Note: the PDK is modified. The flow below ran on IHP SG13G2 with a modified .lib file, in which the cells' delays, pin capacitances and power were randomly rescaled. The results are therefore not those of the original IHP SG13G2. The other PDK files (.lef, .gds, wire RC) are unchanged.

[config.mk]
export PLATFORM = ihp-sg13g2
export DESIGN_NAME = dbus_master
export DESIGN_NICKNAME = d
export VERILOG_FILES = /design/src/rtl/dbus_master.sv
export SDC_FILE = /design/constraint.sdc
export NUM_CORES = 1
export LEC_CHECK = 0
export BUFFER_PORTS_ARGS = -buffer_cell sg13g2_buf_4
export CORE_ASPECT_RATIO = 1.4
export CORE_MARGIN = 25
export CORE_UTILIZATION = 50
export DETAILED_ROUTE_END_ITERATION = 10
export GPL_TIMING_DRIVEN = 0
export HOLD_SLACK_MARGIN = 0.12
export LIB_FILES = /design/modified/sg13g2_stdcell_typ_1p20V_25C.lib
export PLACE_DENSITY = 0.83
export SYNTH_ARGS = -nofsm -noshare
export SYNTH_HDL_FRONTEND = slang
export SYNTH_SLANG_ARGS = --single-unit
[constraint.sdc]
create_clock -name clk -period 0.95 [get_ports clk]
set_clock_uncertainty 0.1 [all_clocks]
set_input_delay 0.095 -clock clk [delete_from_list [all_inputs] [get_ports clk]]
set_output_delay 0.095 -clock clk [all_outputs]
set_load 0.05 [all_outputs]
[src/rtl/dbus_master.sv]
// rtl/dbus_master.sv - data-memory bus initiator: one load/store at a time, alignment check, bus watchdog
module dbus_master #(
  parameter int TIMEOUT = 16
) (
  input  logic        clk,
  input  logic        rst,
  input  logic        req_valid,
  output logic        req_ready,
  input  logic        req_write,
  input  logic [1:0]  req_size,
  input  logic        req_unsigned,
  input  logic [31:0] req_addr,
  input  logic [31:0] req_wdata,
  output logic        resp_valid,
  output logic [31:0] resp_rdata,
  output logic        resp_err,
  output logic        resp_misalign,
  output logic [31:0] DAD,
  output logic        MREQ,
  output logic        WRITE,
  output logic [1:0]  SIZE,
  output logic [31:0] DDT_O,
  output logic        DDT_OE,
  input  logic [31:0] DDT_I,
  input  logic        ACKD_n
);

  localparam int CW = (TIMEOUT > 2) ? $clog2(TIMEOUT) : 1;
  localparam logic [CW-1:0] CNT_LAST = CW'(TIMEOUT - 1);

  typedef enum logic {S_IDLE, S_BUS} state_t;

  state_t        state_q, state_d;
  logic [31:0]   addr_q, addr_d;
  logic [1:0]    size_q, size_d;
  logic          write_q, write_d;
  logic          uns_q, uns_d;
  logic [31:0]   wdata_q, wdata_d;
  logic [CW-1:0] cnt_q, cnt_d;
  logic          resp_valid_q, resp_valid_d;
  logic [31:0]   resp_rdata_q, resp_rdata_d;
  logic          resp_err_q, resp_err_d;
  logic          resp_misalign_q, resp_misalign_d;

  logic          misaligned;
  logic [31:0]   wdata_lanes;
  logic [31:0]   load_data;

  always_comb begin
    misaligned  = 1'b0;
    wdata_lanes = 32'h0;
    case (req_size)
      2'b00: begin
        misaligned  = (req_addr[1:0] != 2'b00);
        wdata_lanes = req_wdata;
      end
      2'b01: begin
        misaligned  = req_addr[0];
        wdata_lanes = {16'h0, req_wdata[15:0]};
      end
      2'b10: wdata_lanes = {24'h0, req_wdata[7:0]};
      default: misaligned = 1'b1;
    endcase
  end

  // Responder places the lanes; only the low half/byte is meaningful for narrow loads.
  always_comb begin
    load_data = DDT_I;
    case (size_q)
      2'b01:   load_data = {{16{~uns_q & DDT_I[15]}}, DDT_I[15:0]};
      2'b10:   load_data = {{24{~uns_q & DDT_I[7]}}, DDT_I[7:0]};
      default: load_data = DDT_I;
    endcase
  end

  always_comb begin
    state_d         = state_q;
    addr_d          = addr_q;
    size_d          = size_q;
    write_d         = write_q;
    uns_d           = uns_q;
    wdata_d         = wdata_q;
    cnt_d           = cnt_q;
    resp_valid_d    = 1'b0;
    resp_rdata_d    = 32'h0;
    resp_err_d      = 1'b0;
    resp_misalign_d = 1'b0;
    req_ready       = 1'b0;
    MREQ            = 1'b0;
    DAD             = 32'h0;
    WRITE           = 1'b0;
    SIZE            = 2'b00;
    DDT_O           = 32'h0;
    DDT_OE          = 1'b0;
    case (state_q)
      S_IDLE: begin
        req_ready = 1'b1;
        if (req_valid) begin
          addr_d  = req_addr;
          size_d  = req_size;
          write_d = req_write;
          uns_d   = req_unsigned;
          wdata_d = wdata_lanes;
          if (misaligned) begin
            resp_valid_d    = 1'b1;
            resp_misalign_d = 1'b1;
          end else begin
            state_d = S_BUS;
            cnt_d   = '0;
          end
        end
      end
      S_BUS: begin
        MREQ   = 1'b1;
        DAD    = addr_q;
        WRITE  = write_q;
        SIZE   = size_q;
        DDT_OE = write_q;
        DDT_O  = write_q ? wdata_q : 32'h0;
        if (!ACKD_n) begin
          state_d      = S_IDLE;
          resp_valid_d = 1'b1;
          resp_rdata_d = write_q ? 32'h0 : load_data;
        end else if (cnt_q == CNT_LAST) begin
          state_d      = S_IDLE;
          resp_valid_d = 1'b1;
          resp_err_d   = 1'b1;
        end else begin
          cnt_d = cnt_q + CW'(1);
        end
      end
      default: state_d = S_IDLE;
    endcase
  end

  always_ff @(posedge clk) begin
    if (rst) begin
      state_q         <= S_IDLE;
      addr_q          <= 32'h0;
      size_q          <= 2'b00;
      write_q         <= 1'b0;
      uns_q           <= 1'b0;
      wdata_q         <= 32'h0;
      cnt_q           <= '0;
      resp_valid_q    <= 1'b0;
      resp_rdata_q    <= 32'h0;
      resp_err_q      <= 1'b0;
      resp_misalign_q <= 1'b0;
    end else begin
      state_q         <= state_d;
      addr_q          <= addr_d;
      size_q          <= size_d;
      write_q         <= write_d;
      uns_q           <= uns_d;
      wdata_q         <= wdata_d;
      cnt_q           <= cnt_d;
      resp_valid_q    <= resp_valid_d;
      resp_rdata_q    <= resp_rdata_d;
      resp_err_q      <= resp_err_d;
      resp_misalign_q <= resp_misalign_d;
    end
  end

  assign resp_valid    = resp_valid_q;
  assign resp_rdata    = resp_rdata_q;
  assign resp_err      = resp_err_q;
  assign resp_misalign = resp_misalign_q;

endmodule

[ihp-sg13g2_excerpts/config.mk]
# Some lines of ihp-sg13g2/config.mk
# A value set with ?= is a default, which the design's own settings replace.
export DONT_USE_CELLS += \
sg13g2_lgcp_1 \
sg13g2_sighold \
sg13g2_slgcp_1 \
sg13g2_dfrbp_2
export CORE_MARGIN ?= 17.5
export PLACE_DENSITY ?= 0.65
export MIN_ROUTING_LAYER    ?= Metal2
export MAX_ROUTING_LAYER    ?= Metal5
[ihp-sg13g2_excerpts/tech.lef]
# Some lines of ihp-sg13g2/lef/sg13g2_tech.lef
LAYER Metal1
  TYPE ROUTING ;
  DIRECTION HORIZONTAL ;
  PITCH 0.42 ;
  WIDTH 0.16 ;
END Metal1
LAYER Metal2
  TYPE ROUTING ;
  DIRECTION VERTICAL ;
  PITCH 0.48 ;
  WIDTH 0.20 ;
END Metal2
LAYER Metal3
  TYPE ROUTING ;
  DIRECTION HORIZONTAL ;
  PITCH 0.42 ;
  WIDTH 0.20 ;
END Metal3
LAYER Metal4
  TYPE ROUTING ;
  DIRECTION VERTICAL ;
  PITCH 0.48 ;
  WIDTH 0.20 ;
END Metal4
LAYER Metal5
  TYPE ROUTING ;
  DIRECTION HORIZONTAL ;
  PITCH 0.42 ;
  WIDTH 0.20 ;
END Metal5
# Some lines of ihp-sg13g2/lef/sg13g2_stdcell.lef
SITE CoreSite
  CLASS CORE ;
  SIZE 0.48 BY 3.78 ;
END CoreSite
[ihp-sg13g2_excerpts/setRC.tcl]
# Some lines of ihp-sg13g2/setRC.tcl
# Resistance in kohm and capacitance in pF, per um of wire. Final timing uses extracted values instead.
set_layer_rc -layer Metal2 -resistance 2.53519E-03 -capacitance 1.69121E-04
set_layer_rc -layer Metal3 -resistance 1.54329E-03 -capacitance 1.82832E-04
set_layer_rc -layer Metal4 -resistance 6.31424E-04 -capacitance 1.66454E-04
set_layer_rc -layer Metal5 -resistance 6.84051E-04 -capacitance 8.57431E-05
set_wire_rc -signal -resistance 2.07259E-03 -capacitance 1.73072E-04
set_wire_rc -clock -resistance 2.48603E-03 -capacitance 1.44812E-04
[ihp-sg13g2_excerpts/modified/cells.lib]
/* Modified .lib (not the original IHP SG13G2 values) */
/* An excerpt, not the whole library; the values are the modified ones that the flow read. It holds,
   for a selection of cell families, the type with the most total area after synthesis of run 1. It
   also covers part of the worst setup path after synthesis of run 1. Some of that path's arcs have
   their delay table, with only the index points near the path's slews and loads. The other tables
   are samples, cut to their first index points. Other cells, attributes and tables are omitted. */
/* /design/modified/sg13g2_stdcell_typ_1p20V_25C.lib (modified) */
library (sg13g2_stdcell_typ_1p20V_25C) {
  delay_model : table_lookup;
  capacitive_load_unit (1,pf);
  leakage_power_unit : "1pW";
  time_unit : "1ns";
  voltage_unit : "1V";
  nom_voltage : 1.2;
  power_lut_template (POWER_7x7ds1) {
    variable_1 : input_transition_time;
    variable_2 : total_output_net_capacitance;
  }
  lu_table_template (TIMING_DELAY_7x7ds1) {
    variable_1 : input_net_transition;
    variable_2 : total_output_net_capacitance;
  }
  power_lut_template (passive_POWER_7x1ds1) {
    variable_1 : input_transition_time;
  }
  cell (sg13g2_a21oi_1) {
    area : 9.072;
    cell_leakage_power : 164.847;
    pin (Y) {
      direction : "output";
      function : "!((A1*A2)+B1)";
      max_capacitance : 0.3;
      timing () {
        related_pin : "A1";
        timing_sense : negative_unate;
        timing_type : combinational;
        cell_rise (TIMING_DELAY_7x7ds1) {
          index_1 ("0.0186, 0.0966, 0.174");
          index_2 ("0.001, 0.0234");
          values ( \
            "0.0431574, 0.164407", \
            "0.066836, 0.194269", \
            "0.0797977, 0.219376" \
          );
        }
      }
    }
    pin (A1) {
      direction : "input";
      capacitance : 0.0030742;
      rise_capacitance : 0.00304564;
      fall_capacitance : 0.00310276;
    }
    pin (A2) {
      direction : "input";
      capacitance : 0.00311048;
      rise_capacitance : 0.00315774;
      fall_capacitance : 0.00306322;
    }
    pin (B1) {
      direction : "input";
      capacitance : 0.00293586;
      rise_capacitance : 0.00300778;
      fall_capacitance : 0.00286395;
    }
  }
  cell (sg13g2_and2_1) {
    area : 9.072;
    cell_leakage_power : 151.371;
    pin (X) {
      direction : "output";
      function : "(A*B)";
      max_capacitance : 0.3;
      timing () {
        related_pin : "B";
        timing_sense : positive_unate;
        timing_type : combinational;
        cell_rise (TIMING_DELAY_7x7ds1) {
          index_1 ("0.174, 0.3294");
          index_2 ("0.001, 0.0234, 0.039, 0.0648");
          values ( \
            "0.115488, 0.182069, 0.223149, 0.290619", \
            "0.144068, 0.213021, 0.254028, 0.321458" \
          );
        }
      }
      internal_power () {
        related_pin : "B";
        rise_power (POWER_7x7ds1) {
          index_1 ("0.0186, 0.0966, 0.174");
          index_2 ("0.001, 0.0234, 0.039");
          values ( \
            "0.00635702, 0.00668444, 0.00668635", \
            "0.00615646, 0.00644956, 0.00652793", \
            "0.00611993, 0.00636425, 0.00639253" \
          );
        }
      }
    }
    pin (A) {
      direction : "input";
      capacitance : 0.00310192;
      rise_capacitance : 0.00310413;
      fall_capacitance : 0.0030997;
    }
    pin (B) {
      direction : "input";
      capacitance : 0.00309407;
      rise_capacitance : 0.00315919;
      fall_capacitance : 0.00302894;
    }
  }
  cell (sg13g2_buf_1) {
    area : 7.2576;
    cell_leakage_power : 115.833;
    pin (X) {
      direction : "output";
      function : "A";
      max_capacitance : 0.3;
      timing () {
        related_pin : "A";
        timing_sense : positive_unate;
        timing_type : combinational;
        cell_rise (TIMING_DELAY_7x7ds1) {
          index_1 ("0.0186, 0.0966");
          index_2 ("0.001, 0.0234, 0.039, 0.0648, 0.108");
          values ( \
            "0.0422458, 0.0980178, 0.135057, 0.196196, 0.298324", \
            "0.0705282, 0.126844, 0.163944, 0.224986, 0.32727" \
          );
        }
      }
    }
    pin (A) {
      direction : "input";
      capacitance : 0.00205968;
      rise_capacitance : 0.00208638;
      fall_capacitance : 0.00203299;
    }
  }
  cell (sg13g2_dfrbpq_1) {
    area : 48.9888;
    cell_leakage_power : 464.57;
    pin (Q) {
      direction : "output";
      function : "IQ";
      max_capacitance : 0.3;
      timing () {
        related_pin : "CLK";
        timing_sense : non_unate;
        timing_type : rising_edge;
        cell_rise (TIMING_DELAY_7x7ds1) {
          index_1 ("0.0186, 0.0966");
          index_2 ("0.039, 0.0648");
          values ( \
            "0.190708, 0.242454", \
            "0.218256, 0.269745" \
          );
        }
      }
    }
    pin (CLK) {
      direction : "input";
      capacitance : 0.00340671;
      rise_capacitance : 0.0036523;
      fall_capacitance : 0.00312018;
      internal_power () {
        rise_power (passive_POWER_7x1ds1) {
          index_1 ("0.0186, 0.0966");
          values ( \
            "0.0124829, 0.0120464" \
          );
        }
      }
    }
    pin (D) {
      direction : "input";
      capacitance : 0.00174613;
      rise_capacitance : 0.00173372;
      fall_capacitance : 0.00175856;
    }
    pin (RESET_B) {
      direction : "input";
      capacitance : 0.00625659;
      rise_capacitance : 0.00626881;
      fall_capacitance : 0.00624641;
    }
    ff (IQ,IQN) {
      clear : "RESET_B'";
      clocked_on : "CLK";
      next_state : "D";
    }
  }
  cell (sg13g2_inv_1) {
    area : 5.4432;
    cell_leakage_power : 101.435;
    pin (Y) {
      direction : "output";
      function : "!(A)";
      max_capacitance : 0.3;
      timing () {
        related_pin : "A";
        timing_sense : negative_unate;
        timing_type : combinational;
        cell_rise (TIMING_DELAY_7x7ds1) {
          index_1 ("0.0186, 0.0966, 0.174");
          index_2 ("0.001, 0.0234, 0.039");
          values ( \
            "0.0133671, 0.055183, 0.0832891", \
            "0.0258917, 0.0827964, 0.112022", \
            "0.0321485, 0.10467, 0.137304" \
          );
        }
      }
    }
    pin (A) {
      direction : "input";
      capacitance : 0.00263805;
      rise_capacitance : 0.00268566;
      fall_capacitance : 0.00259045;
    }
  }
  cell (sg13g2_nand2_1) {
    area : 7.2576;
    cell_leakage_power : 105.619;
    pin (Y) {
      direction : "output";
      function : "!(A*B)";
      max_capacitance : 0.3;
      timing () {
        related_pin : "A";
        timing_sense : negative_unate;
        timing_type : combinational;
        cell_rise (TIMING_DELAY_7x7ds1) {
          index_1 ("0.0186, 0.0966");
          index_2 ("0.001, 0.0234, 0.039");
          values ( \
            "0.0213549, 0.0816487, 0.12229", \
            "0.0410833, 0.121742, 0.163834" \
          );
        }
      }
      internal_power () {
        related_pin : "B";
        rise_power (POWER_7x7ds1) {
          index_1 ("0.0186, 0.0966, 0.174");
          index_2 ("0.001, 0.0234");
          values ( \
            "0.00255114, 0.0027441", \
            "0.00235163, 0.00256606", \
            "0.00250378, 0.00248541" \
          );
        }
      }
    }
    pin (A) {
      direction : "input";
      capacitance : 0.0032611;
      rise_capacitance : 0.00330823;
      fall_capacitance : 0.00321397;
    }
    pin (B) {
      direction : "input";
      capacitance : 0.00336528;
      rise_capacitance : 0.00349851;
      fall_capacitance : 0.00323203;
    }
  }
  cell (sg13g2_nor2_1) {
    area : 7.2576;
    cell_leakage_power : 138.482;
    pin (Y) {
      direction : "output";
      function : "!(A+B)";
      max_capacitance : 0.3;
      timing () {
        related_pin : "A";
        timing_sense : negative_unate;
        timing_type : combinational;
        cell_rise (TIMING_DELAY_7x7ds1) {
          index_1 ("0.0186, 0.0966");
          index_2 ("0.001, 0.0234, 0.039");
          values ( \
            "0.0327194, 0.134875, 0.204903", \
            "0.0511763, 0.159151, 0.229414" \
          );
        }
      }
    }
    pin (A) {
      direction : "input";
      capacitance : 0.00279743;
      rise_capacitance : 0.00277121;
      fall_capacitance : 0.00282365;
    }
    pin (B) {
      direction : "input";
      capacitance : 0.00268554;
      rise_capacitance : 0.00275335;
      fall_capacitance : 0.00261771;
    }
  }
  cell (sg13g2_o21ai_1) {
    area : 9.072;
    cell_leakage_power : 245.682;
    pin (Y) {
      direction : "output";
      function : "!((A1+A2)*B1)";
      max_capacitance : 0.3;
      timing () {
        related_pin : "A1";
        timing_sense : negative_unate;
        timing_type : combinational;
        cell_rise (TIMING_DELAY_7x7ds1) {
          index_1 ("0.0186, 0.0966");
          index_2 ("0.001, 0.0234, 0.039");
          values ( \
            "0.0681783, 0.2281, 0.337604", \
            "0.0972553, 0.261153, 0.370945" \
          );
        }
      }
    }
    pin (A1) {
      direction : "input";
      capacitance : 0.00276467;
      rise_capacitance : 0.00284063;
      fall_capacitance : 0.00268871;
    }
    pin (A2) {
      direction : "input";
      capacitance : 0.00273929;
      rise_capacitance : 0.00289258;
      fall_capacitance : 0.002586;
    }
    pin (B1) {
      direction : "input";
      capacitance : 0.0026319;
      rise_capacitance : 0.00270569;
      fall_capacitance : 0.0025581;
    }
  }
  cell (sg13g2_or3_1) {
    area : 12.7008;
    cell_leakage_power : 162.158;
    pin (X) {
      direction : "output";
      function : "(A+B+C)";
      max_capacitance : 0.3;
      timing () {
        related_pin : "A";
        timing_sense : positive_unate;
        timing_type : combinational;
        cell_rise (TIMING_DELAY_7x7ds1) {
          index_1 ("0.0186, 0.0966, 0.174");
          index_2 ("0.001, 0.0234, 0.039");
          values ( \
            "0.0593919, 0.121621, 0.161834", \
            "0.0970066, 0.159599, 0.199775", \
            "0.12258, 0.186177, 0.226318" \
          );
        }
      }
    }
    pin (A) {
      direction : "input";
      capacitance : 0.00225698;
      rise_capacitance : 0.00226618;
      fall_capacitance : 0.00224778;
    }
    pin (B) {
      direction : "input";
      capacitance : 0.00219904;
      rise_capacitance : 0.00223101;
      fall_capacitance : 0.00216707;
    }
    pin (C) {
      direction : "input";
      capacitance : 0.00209068;
      rise_capacitance : 0.00217447;
      fall_capacitance : 0.0020069;
    }
  }
  cell (sg13g2_tiehi) {
    area : 7.2576;
    cell_leakage_power : 102.196;
    pin (L_HI) {
      direction : "output";
      function : "1";
    }
  }
}
Results with the modified .lib:
=== Cells and area after synthesis of run 1, for the excerpt's cell types ===
{| class="wikitable"
|+ Instances and area
! cell !! count !! area of all instances (sq um)
|-
| dfrbpq_1 || 108 || 5,290.8
|-
| nand2_1 || 106 || 769.3
|-
| and2_1 || 77 || 698.5
|-
| a21oi_1 || 72 || 653.2
|-
| buf_1 || 28 || 203.2
|-
| nor2_1 || 27 || 196.0
|-
| inv_1 || 4 || 21.8
|-
| o21ai_1 || 2 || 18.1
|-
| or3_1 || 1 || 12.7
|-
| tiehi || 1 || 7.3
|-
| types not in the excerpt (16) || 71 || 795.6
|-
| all cells || 497 || 8,666.4
|}

=== Cell delays on the worst setup path before layout of run 1 ===
No wires, ideal clock.

* Kind: register to output
* Clock arrival at the launching flip-flop: 0.0000 ns

{| class="wikitable"
|+ Arcs
! cell !! arc !! edges !! input transition (ns) !! load (pF) !! cell delay (ns)
|-
| dfrbpq_1 || CLK to Q || rise to rise || 0.0000 || 0.0642 || 0.2348
|-
| and2_1 || B to X || rise to rise || 0.1920 || 0.0021 || 0.1220
|-
| buf_1 || A to X || rise to rise || 0.0258 || 0.0157 || 0.0816
|-
| buf_1 || A to X || rise to rise || 0.0624 || 0.0805 || 0.2496
|-
| and2_1 || B to X || rise to rise || 0.2841 || 0.0500 || 0.2738
|}

* Data arrival time: 0.9617 ns
* Data required time: 0.7550 ns
* Setup slack: -0.2067 ns

Results with the modified .lib:
==> metrics.md, run 1 <==
| Metric | Value |
|---|---|
| Post-CTS setup buffers | 19 |
| Num CTS Buffers | 17 |
| Simple-gate share of the synthesized area | 0.230 |
| Routability cong. | 0.607 |
| Clk sinks | roughly 110 |
| Most numerous cell in the Yosys netlist | dfrbpq_1 |
| Maximum clock path buffer count | 2 |
| Root buf cell | buf_8 |
| First error | [ERROR DPL-0038] Utilization greater than 100%, impossible to legalize |
| Synth top area cells | dfrbpq_1, nand2_1, and2_1 |
| Failed at | clock tree synthesis (4_1_cts) |
| Syn Inst Count | ~500 |
| Pre-CTS setup slack | -220 ps |
| CTS Hold Bufs | around 100 |
| Initial core utilization | 0.519 |
| I/O pin total | approximately 210 |
| DPL Wire Length | about 20000 um |
| Leading area contributor after synthesis | dfrbpq_1 |
| Post-synth cell types | 26 |
| Compound-Gate Fraction of Synth Area | 0.118 |
| Cell area after synthesis | between 8000 and 9000 um^2 |
| Post-CTS Resized | ~170 |
| Syn_area_per_cell | 17.4 um^2 |
| Status | did not finish |
| Port Buf Inserts | around 210 |
| Vertical die dimension | 206 um |
| Xor/xnor share of the synthesized area | 0 |
| Warnings, synthesis | 1 |
| Die width | 161 um |
| Most used DFF post-synth | dfrbpq_1 |
| Row count | 40 |
| Top-area cell type share of the netlist area | 0.610 |
| Seq/Total Area, Yosys | 0.610 |
| Top post-synthesis cells by count | dfrbpq_1, nand2_1, and2_1 |
| Largest family of logic cells by synthesized area | simple AND/OR/NAND/NOR gates |
| Dpl cells | ~850 |
| CTS H-tree depth | 4 |
| Multiplexer area fraction after synthesis | 0 |
| Yosys reg bits | around 110 |
[through the flow]
stage          utilization  setup TNS (ps)  cell area [um^2]
3_5_place_dp         0.762          -11780             12700
3_3_place_gp         0.748            -180             12500
2_1_floorplan            -               0              9460
[kinds of logic after synthesis]
| logic type | Yosys count |
|---|---|
| flops | 108 |
| other cells | 1 |
| compound gates | 105 |
| simple gates | 240 |
| buf+inv | 43 |
==> run 2, diff against run 1 <==
==> config.mk (replaced) <==
export PLATFORM = ihp-sg13g2
export DESIGN_NAME = dbus_master
export DESIGN_NICKNAME = d
export VERILOG_FILES = /design/src/rtl/dbus_master.sv
export SDC_FILE = /design/constraint.sdc
export NUM_CORES = 1
export LEC_CHECK = 0
export BUFFER_PORTS_ARGS = -buffer_cell sg13g2_buf_4
export CORE_MARGIN = 25
export CORE_UTILIZATION = 40
export DETAILED_ROUTE_END_ITERATION = 10
export GPL_TIMING_DRIVEN = 0
export LIB_FILES = /design/modified/sg13g2_stdcell_typ_1p20V_25C.lib
export PLACE_DENSITY_LB_ADDON = 0.15
export SYNTH_ARGS = -nofsm -noshare
export SYNTH_HDL_FRONTEND = slang
export SYNTH_SLANG_ARGS = --single-unit
Results with the modified .lib:
==> run 2 against run 1 <==
The flow now finishes, with violations (fanout limit, setup timing). Synthesized cell count is the same. Area after synthesis is the same.
==> metrics.md, run 2 <==
| Metric | Value |
|---|---|
| Status | complete, but fails checks |
| Violated checks | fanout limit, setup timing |
| Psw | between 2000 and 2500 uW |
| CTS H-tree depth | 4 (unchanged) |
| Clock latency on the worst-skew pair | 230 ps |
| Nets | 1093 |
| Dpl cells | 845 (unchanged) |
| Seq/Total Area, Yosys | 0.610 (unchanged) |
| I/O pin total | 209 (unchanged) |
| Pre-antenna DRT Iters | 4 |
| Relative slew slack | 0.903 |
| Worst-path maximum fanout | 8 |
| Antenna-violating nets left | 0 |
| Die width | 197 um (+22%) |
| Cell area after synthesis | 8670 um^2 (unchanged) |
| CTS tree | done |
| Syn Inst Count | 497 (unchanged) |
| Initial core utilization | 0.412 (-0.107) |
| Unrepaired setup endpoints after global routing | true |
| Vias in the first global route | around 5300 |
| Leading cell types in the layout, fill and taps excluded | buf_4, tiehi, nand2_1, dfrbpq_1, dlygate4sd3_1 |
| DPL Wire Length | 19500 um (-1.0%) |
| Maximum VDD drop | 14.8 mV |
| Layout Utilization | 0.803 |
| Antenna violations before repair | 0 |
| Die ar. | about 39000 um^2 |
| Drt initial violations | 265 |
| Most numerous cell in the Yosys netlist | dfrbpq_1 |
| Crit share post-route | 1.09 |
| Share of layout cells above drive strength 1 | 0.332 |
| Yosys reg bits | 108 (unchanged) |
| Setup ws final | -84.1 ps |
| Clk pwr share | 0.278 |
| Commonest non-fill, non-tap cell in the layout | buf_4 |
| Leading area contributor after synthesis | dfrbpq_1 |
| Arrival @ worst endpoint | around 840 ps |
| CTS clk-pin slew, worst paths | approximately 20 ps |
| Setup Viol. Count Final | 66 |
| Num CTS Buffers | 17 (unchanged) |
| Pwr dens | around 690 nW/um^2 |
| F_max | roughly 970 MHz |
| P&R area growth vs syn | 94.9% |
| Post-synth cell types | 26 (unchanged) |
| Worst Hold Margin | 16.6 ps |
| Critical path class | flip-flop to primary output |
| Total congestion overflow | 0 |
| Data required, critical path | approximately 750 ps |
| Largest net degree at the start of global routing | 17 |
| Port Buf Inserts | 208 (unchanged) |
| Gate power share | 0.101 |
| Diode count | 0 |
| Crit path time final | 1030 ps |
| Final hold vios | 0 |
| Maximum clock path buffer count | 2 (unchanged) |
| Max-fanout violation count | 1 |
| DRC | 0 |
| Final total power | approximately 12000 uW |
| Warnings, synthesis | 1 (unchanged) |
| Clk sinks | 108 (unchanged) |
| Synth top area cells | dfrbpq_1, nand2_1, and2_1 |
| LEAKAGE | roughly 0.63 uW |
| CP startpoint kind | flip-flop |
| First-pass GRT wire length | just over 40000 um |
| Row count | 38 (-5.0%) |
| Cell-internal power | 9650 uW |
| Register Area | around 5300 um^2 |
| DRT Wirelength | approximately 28000 um |
| CP Capture Type | primary output |
| Sw frac | 0.173 |
| HP Class | input pin to flip-flop |
| Routability cong. | 0.583 (-4.0%) |
| Sequential share of power | 0.621 |
| # fillers | ~750 |
| Root buf cell | buf_8 |
| Final Slew Violations | 0 |
| Multi-input logic area | about 3100 um^2 |
| Top-area cell type share of the netlist area | 0.610 (unchanged) |
| GRT Total Usage | 0.0934 |
| Max Cap Viol | 0 |
| Final Instance Count excl. Fillers | 991 |
| Tightest Pin Transition | approximately 240 ps |
| Syn_area_per_cell | 17.4 um^2 (unchanged) |
| Vertical die dimension | 197 um (-4.2%) |
| TAP cells | 0 |
| Most used DFF post-synth | dfrbpq_1 |
| Pre-CTS setup slack | -252 ps (-31.6 ps) |
| Vias per cell | roughly 5.0 |
| Core ar. | ~21000 um^2 |
| Top post-synthesis cells by count | dfrbpq_1, nand2_1, and2_1 |
| Vias | approximately 5000 |
| Wire per inst | around 28 um |
[run 2: cell counts after synthesis]
Identical to the previous run, type by type.
[run 2: final cells by class]
| type | instances | area share |
|---|---|---|
| plain buffers | 38 | 0.0332 |
| clock buffers | 21 | 0.0478 |
| inverters | 4 | 0.00140 |
| multi-input cells | 345 | 0.184 |
| flip-flops and latches | 108 | 0.314 |
| tie cells | 108 | 0.0464 |
| repair buffers | 367 | 0.374 |
[run 2: per-stage QoR]
step                TNS, ps  area (um^2)
finish                -4360        16900
global route          -8170        16900
CTS                   -5850        16600
detailed placement   -12610        12700
global placement      -1240        12500
floorplan                 0         9460
[run 2: final timing paths]
kind                 start          end  slack (ps)  cells after the start
setup reg to reg   state_q  wdata_q[30]           0                      9
hold / removal         rst     cnt_q[1]          20                      5
hold reg to reg   cnt_q[3]     resp_err         110                      2
setup / recovery   state_q      DAD[30]         -80                      7
[run 2: logic make-up after synthesis]
family,synth area share
AOI/OAI and AO/OA,0.118
other,0.000837
and+or+nand+nor,0.230
DFF,0.610
buffers and inverters,0.0404
[run 2: power groups by stage]
stage	clock, uW	sequential, uW	combinational [uW]
final	3240	7240	1180
after global routing	3440	7250	1280
after CTS	3300	7240	1110
after detailed placement	0	7290	790
after global placement	0	7290	745
after floorplan	0	7310	397
[run 2: what timing repair did]
action	in CTS	in global routing
setup buffers	12	12
hold endpoints to repair	103	0
hold buffers	103	0
pin swaps	22	17
cloned	0	0
endpoints found under the setup margin	120	145
resized for setup	154	56
[run 2: layer usage]
layer / GRT usage / wire length [um] / vias to the layer above
Metal2: 0.247 / 15600 / 2266
Metal1: - / - / 2606
Metal5: 0 / 0 / -
Metal4: 0.00239 / 517 / 0
Metal3: 0.137 / 11400 / 80
[run 2: critical path, cell delays in order (launching register included)]
cell and delay (ps):
dfrbpq_2 140, buf_2 60, buf_8 60, buf_16 60, buf_16 60, buf_16 50
and2_1 100, buf_8 80
Note: power is estimated with default switching activity, not from simulation.
==> run 3, diff against run 2 <==
--- a/config.mk
+++ b/config.mk
@@ -12,6 +12,7 @@
 export GPL_TIMING_DRIVEN = 0
 export LIB_FILES = /design/modified/sg13g2_stdcell_typ_1p20V_25C.lib
 export PLACE_DENSITY_LB_ADDON = 0.15
+export RECOVER_POWER = 25
 export SYNTH_ARGS = -nofsm -noshare
 export SYNTH_HDL_FRONTEND = slang
 export SYNTH_SLANG_ARGS = --single-unit
Results with the modified .lib:
==> run 3 against run 2 <==
The flow still finishes with violations (fanout limit, setup timing). Worst setup slack lost 0.68 ps. First-iteration DRC count grew 17%. Critical path depth stayed put. Flip-flop and latch count stayed put. Hold slack lost 1.1 ps. Cell count stayed put. Global-route usage did not move. Highest routed layer unchanged.
==> metrics.md, run 3 (synthesis results as in run 2) <==
| Metric | Value |
|---|---|
| Critical path class | flip-flop to primary output |
| Final Instance Count excl. Fillers | 991 (unchanged) |
| Max-fanout violation count | 1 (unchanged) |
| Initial core utilization | 0.412 (unchanged) |
| Maximum clock path buffer count | 2 (unchanged) |
| Clock latency on the worst-skew pair | 230 ps (about the same) |
| Die width | 197 um (unchanged) |
| Port Buf Inserts | 208 (unchanged) |
| Worst-path maximum fanout | 8 (unchanged) |
| Data required, critical path | 750 ps (about the same) |
| Commonest non-fill, non-tap cell in the layout | buf_4 |
| HP Class | input pin to flip-flop |
| Worst Hold Margin | 15.5 ps (-1.13 ps) |
| CTS tree | done |
| CTS clk-pin slew, worst paths | 20 ps (about the same) |
| Largest net degree at the start of global routing | 17 (unchanged) |
| Unrepaired setup endpoints after global routing | true |
| Vias | 4956 (+0.081%) |
| Vias in the first global route | 5304 (unchanged) |
| Arrival @ worst endpoint | 840 ps (about the same) |
| Final hold vios | 0 (unchanged) |
| DRC | 0 (unchanged) |
| Vias per cell | 5.00 (about the same) |
| Tightest Pin Transition | 240 ps (-2.43 ps) |
| Antenna violations before repair | 0 (unchanged) |
| First-pass GRT wire length | 40600 um (unchanged) |
| Violated checks | fanout limit, setup timing |
| Root buf cell | buf_8 |
| Antenna-violating nets left | 0 (unchanged) |
| I/O pin total | 209 (unchanged) |
| # fillers | 780 (+3.6%) |
| Status | complete, but fails checks |
| Clk sinks | 108 (unchanged) |
| Die ar. | 38900 um^2 (unchanged) |
| Relative slew slack | 0.904 (+0.000970) |
| Crit share post-route | 1.09 (about the same) |
| DPL Wire Length | 19500 um (unchanged) |
| Max Cap Viol | 0 (unchanged) |
| Pre-antenna DRT Iters | 4 (unchanged) |
| CTS H-tree depth | 4 (unchanged) |
| Crit path time final | 1030 ps (+0.678 ps) |
| Total congestion overflow | 0 (unchanged) |
| CP startpoint kind | flip-flop |
| Setup ws final | -84.7 ps (-0.678 ps) |
| GRT Total Usage | 0.0934 (unchanged) |
| Maximum VDD drop | 14.9 mV (+0.19%) |
| P&R area growth vs syn | 92.6% |
| Num CTS Buffers | 17 (unchanged) |
| Leading cell types in the layout, fill and taps excluded | buf_4, tiehi, nand2_1, dfrbpq_1, dlygate4sd3_1 |
| Drt initial violations | 310 (+17%) |
| TAP cells | 0 (unchanged) |
| Row count | 38 (unchanged) |
| Final Slew Violations | 0 (unchanged) |
| DRT Wirelength | 27500 um (about the same) |
| Setup Viol. Count Final | 66 (unchanged) |
| Share of layout cells above drive strength 1 | 0.304 (-0.0283) |
| Layout Utilization | 0.794 (-0.00966) |
| F_max | 966 MHz (about the same) |
| Vertical die dimension | 197 um (unchanged) |
| Nets | 1093 (unchanged) |
| Core ar. | 21000 um^2 (unchanged) |
| Routability cong. | 0.583 (unchanged) |
| LEAKAGE | 0.646 uW (+1.8%) |
| Dpl cells | 845 (unchanged) |
| Diode count | 0 (unchanged) |
| Pwr dens | 698 nW/um^2 (+1.1%) |
| Wire per inst | 27.8 um (about the same) |
| CP Capture Type | primary output |
run 3: changes by cell type in the layout (fill, tap and decap cells not counted):
| cell | before | now |
|---|---|---|
| buf_4 | 153 | 125 |
| buf_1 | 37 | 65 |
run 3: layer usage:
| metal | up-vias | wire [um] | track usage |
|---|---|---|---|
| Metal1 | 2606 | - | - |
| Metal2 | 2260 | 15400 | 0.247 |
| Metal3 | 90 | 11400 | 0.137 |
| Metal4 | 0 | 772 | 0.00239 |
| Metal5 | - | 0 | 0 |
run 3: critical path, stage by stage (launching register included):
cell and delay, ps:
dfrbpq_2 130, buf_2 60, buf_8 60, buf_16 60, buf_16 60, buf_16 60, and2_2 80, buf_8 80
run 3: final cells by class:
class | count | area, um^2 | share of cell area
Buffer | 38 | 561 | 0.0336
Multi-Input combinational cell | 345 | 3110 | 0.186
Clock buffer | 21 | 807 | 0.0484
Tie cell | 108 | 784 | 0.0470
Inverter | 4 | 23.6 | 0.00141
Timing Repair Buffer | 367 | 6110 | 0.366
Sequential cell | 108 | 5300 | 0.317
run 3: power breakdown:
group | total, uW | internal [uW] | switching (uW)
Clock | 3240 | 1860 | 1380
Combinational | 1180 | 598 | 578
Sequential | 7240 | 7190 | 54.1
Total | 11700 | 9650 | 2010
run 3: through the flow:
stage | setup slack [ps] | instance area (um^2) | power (uW) | setup TNS (ps)
after detailed placement | -252 | 12700 | 8080 | -12610
after CTS | -123 | 16600 | 11700 | -5850
after global routing | -143 | 16700 | 12000 | -8170
final | -84.7 | 16700 | 11700 | -4350
after global placement | -73.1 | 12500 | 8030 | -1240
after floorplan | 18.6 | 9460 | 7710 | 0
run 3: path summary, 6_finish.rpt:
path / startpoint / end / slack [ps] / depth (start not counted)
worst max register to register: state_q / wdata_q[30] / 0 / 9
worst min-delay path: rst / cnt_q[1] / 20 / 5
worst min register to register: cnt_q[3] / resp_err / 120 / 2
worst max-delay path: state_q / DAD[3] / -80 / 7
run 3: repair_timing:
item,in CTS,in global routing
gates resized for setup,154,56
endpoints found under the setup margin,120,145
hold buffers,103,0
pin swaps,22,17
endpoints found under the hold margin,103,0
setup buffers,12,12
gates cloned,0,0
==> run 4, diff against run 3 <==
==> config.mk (replaced) <==
export PLATFORM = ihp-sg13g2
export DESIGN_NAME = dbus_master
export DESIGN_NICKNAME = d
export VERILOG_FILES = /design/src/rtl/dbus_master.sv
export SDC_FILE = /design/constraint.sdc
export NUM_CORES = 1
export LEC_CHECK = 0
export CORE_UTILIZATION = 40
export DETAILED_ROUTE_END_ITERATION = 10
export DONT_BUFFER_PORTS = 1
export GPL_TIMING_DRIVEN = 0
export LIB_FILES = /design/modified/sg13g2_stdcell_typ_1p20V_25C.lib
export PLACE_DENSITY_LB_ADDON = 0.15
export RECOVER_POWER = 25
export SKIP_CTS_REPAIR_TIMING = 1
export SYNTH_ARGS = -nofsm -noshare
export SYNTH_HDL_FRONTEND = slang
export SYNTH_SLANG_ARGS = --single-unit
Results with the modified .lib:
==> run 4 against run 3 <==
Count of clock-buffer cells in the layout did not move. The flow still finishes with violations (fanout limit, setup timing). Maximum frequency down 11%. Total power decreased by 1.7%. Critical endpoint is now DDT_O[29]. Die area is 15% lower. Critical path depth is 3 lower. Largest cell class is now sequential cells. Cell count is 21% lower.
==> metrics.md, run 4 (synthesis results as in run 2) <==
| Metric | Value |
|---|---|
| Status | complete, but fails checks |
| Violated checks | fanout limit, setup timing |
| Crit share post-route | 1.23 (+0.140) |
| Vias | 4101 (-17%) |
| Port Buf Inserts | 0 (-100%) |
| Total congestion overflow | 0 (unchanged) |
| Row count | 38 (unchanged) |
| Routability cong. | 0.553 (-5.2%) |
| Worst-path maximum fanout | 8 (unchanged) |
| Arrival @ worst endpoint | 970 ps (+130 ps) |
| P&R area growth vs syn | 55.2% |
| HP Class | input pin to flip-flop |
| Post-DP Area | 9700 um^2 (-24%) |
| Vias per cell | 5.24 (+4.7%) |
| Antenna violations before repair | 0 (unchanged) |
| Share of layout cells above drive strength 1 | 0.195 (-0.108) |
| Max Cap Viol | 0 (unchanged) |
| Core ar. | 21100 um^2 (+0.33%) |
| Nets | 885 (-19%) |
| CP startpoint kind | flip-flop |
| First-pass GRT wire length | 29000 um (-28%) |
| Final instance area | 13500 um^2 (-19%) |
| Largest net degree at the start of global routing | 17 (unchanged) |
| Critical path class | flip-flop to primary output |
| Vertical die dimension | 182 um (-7.6%) |
| Clock latency on the worst-skew pair | 240 ps (about the same) |
| DPL Wire Length | 16300 um (-16%) |
| Final hold vios | 0 (unchanged) |
| Tightest Pin Transition | 231 ps (-8.63 ps) |
| Maximum clock path buffer count | 2 (unchanged) |
| Drt initial violations | 168 (-46%) |
| Worst Hold Margin | 13.3 ps (-2.19 ps) |
| Diode count | 0 (unchanged) |
| LEAKAGE | 0.941 uW (+46%) |
| Pwr dens | 852 nW/um^2 (+22%) |
| Die ar. | 33200 um^2 (-15%) |
| CTS H-tree depth | 4 (unchanged) |
| Antenna-violating nets left | 0 (unchanged) |
| DRT Wirelength | 22300 um (-19%) |
| WL Metal4 | 313 um (-59%) |
| Num CTS Buffers | 17 (unchanged) |
| Data required, critical path | 750 ps (about the same) |
| I/O pin total | 209 (unchanged) |
| Metal2 WL | 12200 um (-21%) |
| Max-fanout violation count | 1 (unchanged) |
| Unrepaired setup endpoints after global routing | true |
| Final total power | 11500 uW (-1.7%) |
| Root buf cell | buf_8 |
| F_max | 856 MHz (-11%) |
| Maximum VDD drop | 11.8 mV (-20%) |
| TAP cells | 0 (unchanged) |
| CP Capture Type | primary output |
| Layout Utilization | 0.638 (-0.156) |
| Crit path time final | 1170 ps (+133 ps) |
| Setup ws final | -218 ps (-133 ps) |
| CTS clk-pin slew, worst paths | 30 ps (about the same) |
| Vias in the first global route | 3768 (-29%) |
| Relative slew slack | 0.908 (+0.00344) |
| Commonest non-fill, non-tap cell in the layout | tiehi |
| Routed wl Metal3 | 9840 um (-14%) |
| Clk sinks | 108 (unchanged) |
| Die width | 182 um (-7.6%) |
| Setup Viol. Count Final | 105 (+59%) |
| Initial core utilization | 0.411 (-0.00135) |
| Pre-antenna DRT Iters | 4 (unchanged) |
| Final Slew Violations | 0 (unchanged) |
| Wire per inst | 28.5 um (+2.6%) |
| Leading cell types in the layout, fill and taps excluded | tiehi, dfrbpq_1, nand2_1, dlygate4sd3_1, a21oi_1 |
| GRT Total Usage | 0.0806 (-0.0128) |
| CTS tree | done |
| DRC | 0 (unchanged) |
[run 4: changes by cell type in the layout (fill, tap and decap cells not counted), sizes merged]
cell         delta
buf           -210
dlygate4sd3     +4
dlygate4sd2     -2
[run 4: where the power goes]
group,internal (uW),switching [uW]
logic,466,477
registers,7190,97.1
clock network,1860,1370
total,9510,1940
[run 4: worst paths after layout]
check / start / to / slack (ps) / cells after the start
worst max-delay path: state_q / DDT_O[29] / -220 / 4
worst min-delay path: req_size[0] / resp_misalign / 10 / 3
worst max register to register: state_q / resp_rdata[16] / -80 / 6
worst min register to register: cnt_q[3] / resp_err / 120 / 2
[run 4: per-stage QoR]
step	instances	setup WS, ps	TNS, ps
CTS	658	-587	-41400
global route	783	-264	-16950
global placement	604	-184	-8070
finish	783	-218	-12260
detailed placement	637	-333	-23700
floorplan	604	18.6	0
[run 4: layout make-up]
cell class,instances,area (um^2)
buffer,37,564
clock buffer,21,807
sequential,108,5290
tie,108,784
timing repair buffer,160,2820
inverter,4,27.2
multi-input combinational,345,3160
fill,966,7640
[run 4: routing by layer]
metal / GRT usage / part of all wire
Metal5: 0 / 0.000045
Metal4: 0 / 0.014
Metal3: 0.135 / 0.44
Metal2: 0.194 / 0.55
[run 4: critical path, cell delays in order, from the launching register on]
cell and delay [ps]:
dfrbpq_2 210, and2_2 190, buf_8 90, buf_16 70, and2_2 180
